## src/rtl/cmat_pkg.sv

```systemverilog
// -----------------------------------------------------------------------------
// cmat_pkg
//   Shared definitions for the complex-matrix datapath: matrix geometry
//   (4 rows x 2 cols = 8 entries), the address type, the read-side FSM state
//   encoding of the ping-pong buffer, and the {row, col} address packing
//   helper used by the buffer and by the trace/metric calculators.
// -----------------------------------------------------------------------------
package cmat_pkg;

  localparam int CMAT_ROWS   = 4;
  localparam int CMAT_COLS   = 2;
  localparam int CMAT_DEPTH  = CMAT_ROWS * CMAT_COLS;
  localparam int CMAT_ADDR_W = 3;

  typedef logic [CMAT_ADDR_W-1:0] cmat_addr_t;

  // Read-side sequencing: wait for a full bank, announce it, hold it until
  // the calculator reports completion.
  typedef enum logic [1:0] {
    R_IDLE  = 2'd0,
    R_START = 2'd1,
    R_BUSY  = 2'd2
  } rd_state_e;

  // Row-major packing: entry (row, col) lives at address {row, col}.
  function automatic cmat_addr_t cmat_addr(input logic [1:0] row, input logic col);
    return {row, col};
  endfunction

endpackage

```

## src/rtl/cmat_bank.sv

```systemverilog
// -----------------------------------------------------------------------------
// cmat_bank
//   One 8-entry complex register file (real and imaginary halves kept in
//   separate arrays). Synchronous write, asynchronous (combinational) read,
//   synchronous clear of every entry on rst.
//
// Ports
//   clk, rst            clock, synchronous active-high reset (clears contents)
//   we                  write enable
//   waddr               write address {row, col}
//   wdata_r, wdata_i    write data, signed real / imaginary
//   raddr               read address {row, col}
//   rdata_r, rdata_i    read data, valid in the same cycle as raddr
// -----------------------------------------------------------------------------
module cmat_bank
  import cmat_pkg::*;
#(
  parameter int N = 16
) (
  input  logic                clk,
  input  logic                rst,
  input  logic                we,
  input  cmat_addr_t          waddr,
  input  logic signed [N-1:0] wdata_r,
  input  logic signed [N-1:0] wdata_i,
  input  cmat_addr_t          raddr,
  output logic signed [N-1:0] rdata_r,
  output logic signed [N-1:0] rdata_i
);

  logic signed [N-1:0] mem_r [CMAT_DEPTH];
  logic signed [N-1:0] mem_i [CMAT_DEPTH];

  always_ff @(posedge clk) begin
    if (rst) begin
      // NOTE: this is a small flop-based register file, not a RAM macro, so
      // clearing every entry is cheap and gives a defined rd_data after reset.
      for (int k = 0; k < CMAT_DEPTH; k++) begin
        mem_r[k] <= '0;
        mem_i[k] <= '0;
      end
    end else if (we) begin
      // NOTE: sequential state uses non-blocking assignments so every flop
      // samples pre-edge values regardless of statement order.
      mem_r[waddr] <= wdata_r;
      mem_i[waddr] <= wdata_i;
    end
  end

  // The calculator consumes data in its address cycle: no read register.
  assign rdata_r = mem_r[raddr];
  assign rdata_i = mem_i[raddr];

endmodule

```

## src/rtl/cmat_pingpong_buffer.sv

```systemverilog
// -----------------------------------------------------------------------------
// cmat_pingpong_buffer
//   Two-bank store for one 4x2 complex matrix. The write side fills one bank
//   from a valid/ready sample stream (8 beats, s_last on the 8th); the read
//   side exposes the other bank to the calculator through a combinational
//   address/data port. When a bank becomes full the calculator is kicked with
//   a one-cycle start_calc; its done_calc pulse frees the bank.
//
// Ports
//   clk, rst              clock, synchronous active-high reset
//   s_valid / s_ready     write-stream handshake
//   s_data_r / s_data_i   sample, signed real / imaginary
//   s_last                marks the 8th sample of a matrix
//   rd_addr               calculator read address {row, col}
//   rd_data_r / rd_data_i entry rd_addr of the read bank (same cycle)
//   start_calc            one-cycle pulse: read bank holds a full matrix
//   done_calc             calculator finished with the read bank
//   occupancy             number of full banks (0..2)
//   err_frame             one-cycle pulse: s_last misplaced, frame dropped
// -----------------------------------------------------------------------------
module cmat_pingpong_buffer
  import cmat_pkg::*;
#(
  parameter int N     = 16,
  parameter int DEPTH = CMAT_DEPTH
) (
  input  logic                clk,
  input  logic                rst,
  input  logic                s_valid,
  output logic                s_ready,
  input  logic signed [N-1:0] s_data_r,
  input  logic signed [N-1:0] s_data_i,
  input  logic                s_last,
  input  cmat_addr_t          rd_addr,
  output logic signed [N-1:0] rd_data_r,
  output logic signed [N-1:0] rd_data_i,
  output logic                start_calc,
  input  logic                done_calc,
  output logic [1:0]          occupancy,
  output logic                err_frame
);

  localparam cmat_addr_t LAST_PTR = cmat_addr_t'(DEPTH - 1);

  // ---------------------------------------------------------------------------
  // State
  // ---------------------------------------------------------------------------
  logic       wr_bank;
  cmat_addr_t wr_ptr;
  logic       rd_bank;
  logic [1:0] full;
  rd_state_e  rd_state;

  // ---------------------------------------------------------------------------
  // Write-side decode. s_ready depends on registers only, so the upstream
  // producer never sees a combinational path from s_valid back to s_ready.
  // ---------------------------------------------------------------------------
  logic accept;
  logic ptr_last;
  logic commit;
  logic frame_bad;
  logic release_bank;

  assign s_ready   = ~full[wr_bank];
  assign accept    = s_valid & s_ready;
  assign ptr_last  = (wr_ptr == LAST_PTR);
  assign commit    = accept & s_last & ptr_last;
  // s_last early, or missing on the 8th beat: drop the frame.
  assign frame_bad = accept & (s_last ^ ptr_last);

  // done_calc only counts once the calculator has been started.
  assign release_bank = (rd_state == R_BUSY) & done_calc;

  always_ff @(posedge clk) begin
    if (rst) begin
      wr_bank   <= 1'b0;
      wr_ptr    <= '0;
      err_frame <= 1'b0;
    end else begin
      err_frame <= frame_bad;
      if (accept) begin
        // Any s_last, or the 8th beat, closes the frame; a bad frame simply
        // leaves the bank unmarked so the next frame overwrites it.
        wr_ptr <= (s_last | ptr_last) ? '0 : wr_ptr + cmat_addr_t'(1);
        if (commit) begin
          wr_bank <= ~wr_bank;
        end
      end
    end
  end

  // ---------------------------------------------------------------------------
  // Full flags. A commit targets wr_bank (not full) and a release targets
  // rd_bank (full), so the two never hit the same bank in one cycle.
  // ---------------------------------------------------------------------------
  always_ff @(posedge clk) begin
    if (rst) begin
      full <= '0;
    end else begin
      for (int b = 0; b < 2; b++) begin
        if (commit && (wr_bank == 1'(b))) begin
          full[b] <= 1'b1;
        end else if (release_bank && (rd_bank == 1'(b))) begin
          full[b] <= 1'b0;
        end
      end
    end
  end

  assign occupancy = {1'b0, full[0]} + {1'b0, full[1]};

  // ---------------------------------------------------------------------------
  // Read FSM. start_calc is a registered Moore output: it is high exactly
  // while the FSM sits in R_START.
  // ---------------------------------------------------------------------------
  always_ff @(posedge clk) begin
    if (rst) begin
      rd_state   <= R_IDLE;
      rd_bank    <= 1'b0;
      start_calc <= 1'b0;
    end else begin
      start_calc <= 1'b0;
      unique case (rd_state)
        R_IDLE: begin
          if (full[rd_bank]) begin
            rd_state   <= R_START;
            start_calc <= 1'b1;
          end
        end
        R_START: begin
          rd_state <= R_BUSY;
        end
        R_BUSY: begin
          if (done_calc) begin
            rd_bank  <= ~rd_bank;
            rd_state <= R_IDLE;
          end
        end
        default: begin
          rd_state <= R_IDLE;
        end
      endcase
    end
  end

  // ---------------------------------------------------------------------------
  // Banks and read mux
  // ---------------------------------------------------------------------------
  logic signed [N-1:0] bank_rd_r [2];
  logic signed [N-1:0] bank_rd_i [2];

  for (genvar b = 0; b < 2; b++) begin : g_bank
    cmat_bank #(
      .N(N)
    ) u_bank (
      .clk     (clk),
      .rst     (rst),
      .we      (accept && (wr_bank == 1'(b))),
      .waddr   (wr_ptr),
      .wdata_r (s_data_r),
      .wdata_i (s_data_i),
      .raddr   (rd_addr),
      .rdata_r (bank_rd_r[b]),
      .rdata_i (bank_rd_i[b])
    );
  end

  assign rd_data_r = bank_rd_r[rd_bank];
  assign rd_data_i = bank_rd_i[rd_bank];

endmodule

```

## config.mk

```make
export PLATFORM = ihp-sg13g2
export DESIGN_NAME = cmat_pingpong_buffer
export DESIGN_NICKNAME = d
export VERILOG_FILES = /design/src/rtl/cmat_pkg.sv /design/src/rtl/cmat_bank.sv /design/src/rtl/cmat_pingpong_buffer.sv
export SDC_FILE = /design/constraint.sdc
export NUM_CORES = 1
export LEC_CHECK = 0
export BUFFER_PORTS_ARGS = -buffer_cell sg13g2_buf_2
export CAP_MARGIN = 20
export CORE_ASPECT_RATIO = 0.9
export CORE_UTILIZATION = 50
export DETAILED_ROUTE_END_ITERATION = 7
export PLACE_DENSITY = 0.79
export SLEW_MARGIN = 0
export SYNTH_ARGS = -nofsm -noshare
export SYNTH_HDL_FRONTEND = slang
export SYNTH_SLANG_ARGS = --single-unit
```

## constraint.sdc

```tcl
create_clock -name clk -period 3.56 [get_ports clk]
set_clock_uncertainty 0.1 [all_clocks]
set_input_delay 0.712 -clock clk [delete_from_list [all_inputs] [get_ports clk]]
set_output_delay 0.712 -clock clk [all_outputs]
set_load 0.005 [all_outputs]
```

==> impl_results.md, run 1 <==
* Die Span Y at 340 um
* GP Congestion at 0.448
* Core area at 102000 sq um
* Clock Path Buffers at 3
* Crit path launch type: input pin
* Vias in the first global route at 20725
* Crit-path max FO at 8
* Fin crit share at 0.829
* Root Driver: buf_16
* Number of remaining DRC errors at 0
* Critical path required time at 2.75 ns
* Antenna viol nets, final at 0
* Leakage Power at 3100 nW
* Crit end category: output port
* Final core occ at 0.573
* Initial core utilization at 0.505
* Post-route setup slack at 0.610 ns
* Top post-synthesis cells by area: dfrbpq_1 (50%), mux4_1 (9.5%), nand2b_1 (9.1%)
* Final setup violation count at 0
* Metal2 WL at 53400 um
* Hold_buf cts at 0
* Setup Fix Bufs, Post-CTS at 0
* Worst-margin pin slew at 0.764 ns
* Ys Warns at 1
* Post-synth top area share at 0.497
* Diode count at 0
* Failing checks: fanout limit
* Die X at 374 um
* Commonest register cell after synthesis: dfrbpq_1
* Worst vdd ir at 0.0169 V
* N_taps at 0
* Largest net degree at the start of global routing at 17
* Area leader, netlist: dfrbpq_1
* Most instantiated cells after synthesis: dfrbpq_1 (523), nand2b_1 (516), o21ai_1 (516)
* Metal3 Wirelength at 42100 um
* Clock transition at path regs at 0.02 ns
* First-pass GRT wire length at 152000 um
* Clock Latency Late Sink at 0.33 ns
* Metal4 Wirelength at 4420 um
* Number of buffers added on ports at 76
* Pins over their slew limit at 0
* Row cnt at 80
* CTS buffer count at 83
* Clk sinks at 523
* Syn Inst Count at 2655
* Ratio of cells with drive above 1 in the final layout at 0.168
* Synth-to-layout area growth at 13.4%
* Count leader, synth: dfrbpq_1
* HPWL after DPL at 75300 um
* Final #Nets at 3477
* Post-CTS Resized at 0
* Post-route minimum period at 2.95 ns
* Final hold slack at 0.195 ns
* MaxCap Viol Count at 0
* Slew margin rel. at 0.695
* #FFs+latches synth at 523
* DR vias at 20537
* Pwr/cell area at 248 nW/um^2
* Final hold violations at 0
* Ports at 77
* Post-synth cell types at 31
* RSZ-0062 raised after global routing: no
* CTS tree: built
* 1st-pass router iterations at 5
* Total Wirelength at 99900 um
* GRT Overall Usage at 0.101
* Mean Syn Cell Area at 19.4 sq um
* H-tree depth at 4
* Routed WL per cell at 29.0 um
* Synth Cell Area at 51600 sq um
* Placed cell area at 54100 sq um
* CP arrival at 2.14 ns
* Critical path type: input pin to output port
* Max Freq at 0.339 GHz
* Die area at 127000 sq um
* Via density at 5.95
* Sequential fraction of the synthesis area at 0.497
* Grt total ovfl at 0
* Max-fanout violation count at 1
* Finished Cell Area at 58500 sq um
* DR iter-0 viols at 1159
* Status: finished with violations
* Setup TNS at 0 ns
* Pre-CTS setup slack at 0.564 ns
* Hold Path Class: flop to flop
* Initial antenna violation count at 1
[per-stage QoR]
| step | std cells | power, W |
|---|---|---|
| 3_3_place_gp | 3352 | 0.00871 |
| 3_5_place_dp | 3352 | 0.00871 |
| 6_report | 3450 | 0.0145 |
| 2_1_floorplan | 3177 | 0.00861 |
| 4_1_cts | 3450 | 0.0145 |
| 5_1_grt | 3450 | 0.0148 |
[layer usage]
metal | track usage | vias to the layer above | part of all wire
Metal1 | - | 10560 | -
Metal2 | 0.252 | 9420 | 0.53
Metal3 | 0.156 | 551 | 0.42
Metal4 | 0.00303 | 6 | 0.044
Metal5 | 0 | - | 0.00044
[cells by family after synthesis]
| group | Yosys count | share of synthesized area |
|---|---|---|
| other | 1 | 0.000141 |
| and+or+nand+nor | 1109 | 0.203 |
| buffers and inverters | 303 | 0.0989 |
| xor gates and xnor gates | 4 | 0.00113 |
| DFF | 523 | 0.497 |
| AOI/OAI and AO/OA | 585 | 0.105 |
| muxes | 130 | 0.0952 |
[worst paths after layout]
kind | start | to | slack [ns] | cells past startpoint
worst min-delay path | rd_state[1] | rd_state[0] | 0.20 | 1
worst max register to register | full[0] | g_bank[0].u_bank.mem_r[1][12] | 1.41 | 7
worst min register to register | rd_state[1] | rd_state[0] | 0.20 | 1
worst max-delay path | rd_addr[0] | rd_data_r[0] | 0.61 | 9
[state kept, by name (all words and copies together) (netlist names)]
signal / flops
err_frame: 1
full: 2
g_bank.u_bank.mem_r: 256
g_bank.u_bank.mem_i: 256
wr_bank: 1
rd_state: 2
rd_bank: 1
start_calc: 1
wr_ptr: 3
[power breakdown]
part / internal [W] / switching [W]
combinational: 0.000313 / 0.000322
clock: 0.00399 / 0.00185
sequential: 0.00801 / 0.0000153
total: 0.0123 / 0.00219
[layout by cell type, fill, tap and decap left out, types with 2 or more instances in the layout]
master / count
xor2_1: 3
nor4_1: 2
nand2_1: 218
nand2_2: 328
inv_1: 4
a22oi_1: 64
mux2_1: 2
nand2b_2: 2
nor2b_1: 4
a21oi_1: 5
nor3_1: 5
or2_1: 3
buf_4: 9
nand2b_1: 516
mux4_1: 128
o21ai_1: 516
nand3_1: 2
buf_2: 122
dfrbpq_1: 523
tiehi: 523
nor3_2: 3
buf_1: 340
buf_16: 98
nor4_2: 14
buf_8: 2
nor2_1: 7
and2_1: 3
[critical path, cell delays in order]
cell	delay, ns
buf_2	0.13
buf_8	0.12
buf_1	0.14
buf_2	0.19
buf_1	0.18
mux4_1	0.26
a22oi_1	0.09
nand2_1	0.18
buf_2	0.13
[area by class of cell]
class | count | area (sq um)
timing repair buffer | 473 | 3750
tie | 523 | 3800
clock buffer | 98 | 4450
fill | 5164 | 43700
multi-input combinational | 1828 | 20900
sequential | 523 | 25600
inverter | 5 | 29.0
Power figures use the tool's default switching activity.
==> inputs of run 2 (changes only) <==
--- a/config.mk
+++ b/config.mk
@@ -5,6 +5,7 @@
 export SDC_FILE = /design/constraint.sdc
 export NUM_CORES = 1
 export LEC_CHECK = 0
+export ABC_AREA = 1
 export BUFFER_PORTS_ARGS = -buffer_cell sg13g2_buf_2
 export CAP_MARGIN = 20
 export CORE_ASPECT_RATIO = 0.9
==> constraint.sdc (replaced) <==
create_clock -name clk -period 2.96 [get_ports clk]
set_clock_uncertainty 0.1 [all_clocks]
set_input_delay 0.592 -clock clk [delete_from_list [all_inputs] [get_ports clk]]
set_output_delay 0.592 -clock clk [all_outputs]
set_load 0.005 [all_outputs]
==> run 2 against run 1 <==
  * Die area up 0.58%
  * Final cell count increased by 24%
  * Clock power rose by 21%
  * The flow still finishes with violations (fanout limit)
  * Total power grew 21%
  * Setup slack worse by 0.29 ns
  * Wire length increased by 15%
  * Core utilization decreased by 0.69 points
  * Highest routed layer unchanged
==> impl_results.md, run 2 <==
* Hold Path Class: flop to flop
* CP delay by family, top: buffers and inverters
* Comb pwr share at 0.049
* Leading cell type in the layout, fill and taps excluded: nand2_1
* DR iter-0 viols at 2001
* Fin crit share at 0.891
* Post-synth cell types at 26
* Psw at 0.00292 W
* Final setup violation count at 0
* Top post-synthesis cells by area: dfrbpq_1 (49%), nand2_1 (15%), o21ai_1 (9.0%)
* Crit-path max FO at 8
* N_taps at 0
* Worst path cell trace: buf_2 > inv_2 > buf_1 > buf_2 > buf_1 > nand2_1 > nand3_1 > nand3_1 > nand2_1 > nand2_1 > nand2_1 > buf_2
* Metal3 Wirelength at 54000 um
* Final hold violations at 0
* Critical path type: input pin to output port
* Core area at 103000 sq um
* Failing checks: fanout limit
* Routed WL per cell at 27.0 um
* Reg2reg end: g_bank[0].u_bank.mem_r[2][5]
* Metal3 Use GR at 0.193
* Largest net degree at the start of global routing at 17
* DR vias at 24409
* 1st-pass router iterations at 5
* Hold_buf cts at 0
* Worst-margin pin slew at 0.699 ns
* Die area at 128000 sq um
* Max Freq at 0.379 GHz
* Worst Hold Depth at 1
* Pins over their slew limit at 0
* Post-route minimum period at 2.64 ns
* HPWL after DPL at 85700 um
* Total Wirelength at 115000 um
* CTS buffer count at 83
* Final #Nets at 4303
* Mean Syn Cell Area at 14.8 sq um
* GRT Overall Usage at 0.116
* Clock Latency Late Sink at 0.33 ns
* Post-CTS Resized at 0
* Row cnt at 80
* Pwr/cell area at 303 nW/um^2
* Clock Path Buffers at 3
* Clock network fraction of design power at 0.403
* Synth Cell Area at 51900 sq um
* Int Pwr at 0.0147 W
* Ports at 77
* Most instantiated cells after synthesis: nand2_1 (1049), dfrbpq_1 (523), inv_1 (520)
* Switching power share of the total at 0.166
* Worst path max stage delay at 0.21 ns
* Grt total ovfl at 0
* Most used routing layer: Metal2
* Number of buffers added on ports at 76
* Most frequent cells in the layout: nand2_1 (1049), dfrbpq_1 (523), tiehi (523), inv_1 (520), o21ai_1 (518)
* # fillers at 5521
* Initial antenna violation count at 1
* Die Span Y at 341 um
* Number of remaining DRC errors at 0
* Area leader, netlist: dfrbpq_1
* CTS tree: built
* Antenna viol nets, final at 0
* Metal2 WL at 53700 um
* Ys Warns at 1
* RSZ-0062 raised after global routing: no
* Worst Hold End: start_calc
* Metal4 Wirelength at 7500 um
* Leakage Power at 3100 nW
* First-pass GRT wire length at 174000 um
* #FFs+latches synth at 523
* Diode count at 0
* GP Congestion at 0.477
* Commonest register cell after synthesis: dfrbpq_1
* Metal2 GRT Util at 0.273
* Die X at 375 um
* Count leader, synth: nand2_1
* Final core occ at 0.566
* Setup Fix Bufs, Post-CTS at 0
* H-tree depth at 4
* Syn Inst Count at 3499
* Largest registers: g_bank.u_bank.mem_i x256, g_bank.u_bank.mem_r x256, wr_ptr x3
* Crit path buf inv count at 6
* Initial core utilization at 0.506
* Clk sinks at 523
* Most common cell on crit path: nand2_1
* Synth-to-layout area growth at 11.8%
* Worst r2r path cells at 7
* Final non-filler cell total at 4276
* Crit path launch type: input pin
* R2r startpoint: wr_ptr[1]
* Worst vdd ir at 0.00792 V
* Sequential fraction of the synthesis area at 0.493
* Setup crit start: rd_addr[2]
* Clock transition at path regs at 0.02 ns
* Setup TNS at 0 ns
* Ratio of cells with drive above 1 in the final layout at 0.0723
* Via density at 5.71
* Status: finished with violations
* MaxCap Viol Count at 0
* Inst Count DP at 4178
* Root Driver: buf_16
* Vias in the first global route at 23882
* Hold Startpoint: rd_state[1]
* Slew margin rel. at 0.721
* Crit end category: output port
* Worst R2R Setup Slack at 1.05 ns
* CP arrival at 1.95 ns
* Metal4 Usage GRT at 0.00419
* Post-synth top area share at 0.493
* Critical path required time at 2.27 ns
* Slowest cell on the critical path: buf_1
* Max-fanout violation count at 1
* Post-layout total power at 0.0176 W
* Sequential power share at 0.548
-- run 2: cell types whose count changed after synthesis, sizes merged, moves of 13 or more --
cell / delta
a22oi: -63
nor4: -13
inv: +532
nand2b: -518
nand3: +407
nand2: +563
mux4: -128
nor2: +59
-- run 2: kinds of logic after synthesis --
kind of cell | after synthesis | synth area share
simple gates | 1604 | 0.245
buf+inv | 837 | 0.168
compound gates | 533 | 0.0936
flops | 523 | 0.493
xor+xnor | 1 | 0.000280
other cells | 1 | 0.000140
-- run 2: worst max-delay path by stage --
stage,to,cells after the start,slack [ns]
6_report,rd_data_i[6],12,0.32
5_1_grt,rd_data_i[6],12,0.20
4_1_cts,rd_data_i[2],6,0.32
3_5_place_dp,rd_data_r[11],11,0.35
3_3_place_gp,rd_data_i[6],12,0.38
2_1_floorplan,rd_data_i[5],9,1.04
-- run 2: cell type report --
type	count	area [sq um]	share of cell area
sequential	523	25600	0.441
timing repair buffer	457	3610	0.0623
clock buffer	98	4450	0.0766
inverter	537	2990	0.0516
multi-input combinational	2138	17600	0.303
tie	523	3800	0.0654
-- run 2: routing by layer --
metal   vias up  share of wire
Metal5        -        0.00053
Metal4       11          0.065
Metal3     1007           0.47
Metal2    11128           0.47
Metal1    12263              -
-- run 2: power groups by stage --
stage	Combinational (W)	Clock, W	Sequential [W]
finish	0.000854	0.00708	0.00964
floorplan	0.000684	0	0.00972
detailed placement	0.000820	0	0.00972
global route	0.000940	0.00732	0.00964
CTS	0.000827	0.00706	0.00964
global placement	0.000808	0	0.00972
-- run 2: metrics by stage --
stage / setup WS [ns] / hold slack (ns) / cell area [sq um]
3_3_place_gp: 0.381 / 0.175 / 53600
5_1_grt: 0.201 / 0.206 / 58000
3_5_place_dp: 0.351 / 0.187 / 53600
6_report: 0.322 / 0.196 / 58000
4_1_cts: 0.323 / 0.197 / 58000
2_1_floorplan: 1.04 / 0.166 / 55700
-- run 2: worst reg2reg max path, stage delays in order, from the launching register on --
cell and delay, ns:
dfrbpq_1 0.25, inv_4 0.05, nor3_1 0.23, nor2b_2 0.39, buf_1 0.33, buf_1 0.26
nand2_1 0.12, o21ai_1 0.05
==> inputs of run 3 (changes only) <==
--- a/config.mk
+++ b/config.mk
@@ -15,4 +15,5 @@
 export SLEW_MARGIN = 0
 export SYNTH_ARGS = -nofsm -noshare
 export SYNTH_HDL_FRONTEND = slang
+export SYNTH_HIERARCHICAL = 1
 export SYNTH_SLANG_ARGS = --single-unit
==> run 3 against run 2 <==
  * The flow still finishes with violations (fanout limit)
  * First-iteration DRC count is 11% lower
  * Setup slack better by 0.00053 ns
  * Critical endpoint is now rd_data_r[8]
  * Wire length is 5.7% higher
  * Sequential share of layout area is 3.6 points lower
  * Global-route usage hardly changed
  * Clock power hardly changed
  * Largest cell class unchanged
  * Maximum frequency hardly changed
  * Sequential power hardly changed
  * Critical path depth stayed put
==> impl_results.md, run 3 <==
* Top post-synthesis cells by area: dfrbpq_1 (46%), nand2_1 (21%), nand3_1 (11%)
* Post-route minimum period at 2.64 ns
* Max-fanout violation count at 1
* Critical path required time at 2.27 ns
* Root Driver: buf_16
* Final hold violations at 0
* Post-synth cell types at 27
* H-tree depth at 4
* Most frequent cells in the layout: nand2_1 (1570), nand3_1 (645), dfrbpq_1 (523), tiehi (523), buf_1 (435)
* Sequential power share at 0.546
* Worst R2R Setup Slack at 0.84 ns
* Fin crit share at 0.891
* Clock transition at path regs at 0.02 ns
* Int Pwr at 0.0147 W
* Antenna viol nets, final at 0
* MaxCap Viol Count at 0
* Diode count at 0
* Number of buffers added on ports at 76
* Ports at 77
* Core area at 110000 sq um
* Final #Nets at 4861
* Crit-path max FO at 8
* Comb pwr share at 0.052
* Row cnt at 83
* Total Wirelength at 122000 um
* Via density at 5.58
* Leading cell type in the layout, fill and taps excluded: nand2_1
* Psw at 0.00297 W
* Synth-to-layout area growth at 13.9%
* Worst-margin pin slew at 0.409 ns
* Setup Fix Bufs, Post-CTS at 0
* Initial antenna violation count at 0
* Die area at 136000 sq um
* DR iter-0 viols at 1785
* Routed WL per cell at 25.2 um
* Leakage Power at 3240 nW
* Pwr/cell area at 280 nW/um^2
* Area leader, netlist: dfrbpq_1
* Crit path launch type: input pin
* Failing checks: fanout limit
* Vias in the first global route at 26198
* HPWL after DPL at 92000 um
* 1st-pass router iterations at 5
* Switching power share of the total at 0.168
* Crit end category: output port
* Final core occ at 0.574
* Die Span Y at 351 um
* GP Congestion at 0.483
* CP arrival at 1.95 ns
* Clk sinks at 523
* Grt total ovfl at 0
* N_taps at 0
* Hold Path Class: flop to flop
* Largest net degree at the start of global routing at 17
* Clock network fraction of design power at 0.402
* Status: finished with violations
* CTS buffer count at 83
* Pins over their slew limit at 0
* Final setup violation count at 0
* Sequential fraction of the synthesis area at 0.462
* #FFs+latches synth at 523
* RSZ-0062 raised after global routing: no
* Number of remaining DRC errors at 0
* Clock Latency Late Sink at 0.33 ns
* Worst vdd ir at 0.0306 V
* Ys Warns at 5
* Initial core utilization at 0.504
* Ratio of cells with drive above 1 in the final layout at 0.0875
* Commonest register cell after synthesis: dfrbpq_1
* GRT Overall Usage at 0.116
* Max Freq at 0.379 GHz
* Syn Inst Count at 4013
* Slew margin rel. at 0.837
* Post-CTS Resized at 0
* Metal4 Wirelength at 6190 um
* Metal2 WL at 58800 um
* CTS tree: built
* Die X at 386 um
* Hold_buf cts at 0
* Synth Cell Area at 55500 sq um
* Clock Path Buffers at 3
* Setup TNS at 0 ns
* Most instantiated cells after synthesis: nand2_1 (1570), nand3_1 (645), dfrbpq_1 (523)
* Post-synth top area share at 0.462
* Largest registers: g_bank.u_bank/mem_i x256, g_bank.u_bank/mem_r x256, wr_ptr x3
* Metal3 Wirelength at 56800 um
* Critical path type: input pin to output port
* First-pass GRT wire length at 185000 um
* Mean Syn Cell Area at 13.8 sq um
* Count leader, synth: nand2_1
* Post-layout total power at 0.0177 W
* DR vias at 26961
## run 3: cell types whose count changed after synthesis, sizes merged, moves of 2 or more
| cell | delta |
|---|---|
| nor3 | -2 |
| inv | -177 |
| o21ai | -516 |
| nand2b | +130 |
| nor2b | +61 |
| nand2 | +650 |
| nor2 | +7 |
| tiehi | +2 |
| a21o | -6 |
| mux2 | +32 |
| nand3 | +236 |
| buf | +35 |
| a21oi | +66 |
## run 3: power by group through the flow
stage | clock [W] | sequential [W] | combinational, W
finish | 0.00711 | 0.00967 | 0.000911
global route | 0.00737 | 0.00966 | 0.00101
CTS | 0.00711 | 0.00966 | 0.000885
detailed placement | 0 | 0.00974 | 0.000878
global placement | 0 | 0.00974 | 0.000867
floorplan | 0 | 0.00974 | 0.000611
## run 3: worst max-delay path: stages
cell and delay, ns:
buf_2 0.14, buf_1 0.21, buf_1 0.19, buf_1 0.17, buf_1 0.13, a21oi_1 0.04, nand2_1 0.04, nand2_1 0.06
nand2_1 0.05, nand2_1 0.06, mux2_1 0.15, buf_2 0.09
## run 3: cell families after synthesis
logic type / Yosys count / synth area share
multiplexers: 32 / 0.0105
XOR/XNOR: 1 / 0.000262
flip-flops: 523 / 0.462
other: 3 / 0.000392
AO/OA/AOI/OAI: 76 / 0.0127
AND/OR/NAND/NOR: 2683 / 0.392
buffers and inverters: 695 / 0.123
## run 3: final timing paths
check             cells after the start                             to   startpoint
setup / recovery                     12                   rd_data_r[8]   rd_addr[0]
hold / removal                        1                     start_calc  rd_state[1]
setup reg to reg                     11  g_bank[0].u_bank/mem_i[6][11]      full[0]
hold reg to reg                       1                     start_calc  rd_state[1]
## run 3: layout make-up
cell class / count / area, sq um
tie cells: 523 / 3800
repair buffers: 538 / 4170
clock buffers: 98 / 4450
fillers: 6059 / 46900
flip-flops and latches: 523 / 25600
multi-input cells: 2792 / 23000
inverters: 360 / 2110
## run 3: metrics by stage
stage | hold WS, ns | cells | worst slack, ns | area [sq um]
global route | 0.179 | 4834 | 0.238 | 63200
global placement | 0.158 | 4736 | 0.354 | 58700
CTS | 0.169 | 4834 | 0.354 | 63200
detailed placement | 0.162 | 4736 | 0.381 | 58700
finish | 0.171 | 4834 | 0.323 | 63200
floorplan | 0.152 | 4533 | 1.07 | 59300
## run 3: metal layers
metal | GRT usage | share of wire | up-vias
Metal1 | - | - | 13823
Metal2 | 0.270 | 0.48 | 12207
Metal3 | 0.195 | 0.47 | 918
Metal4 | 0.00387 | 0.051 | 13
Metal5 | 0 | 0.00036 | -
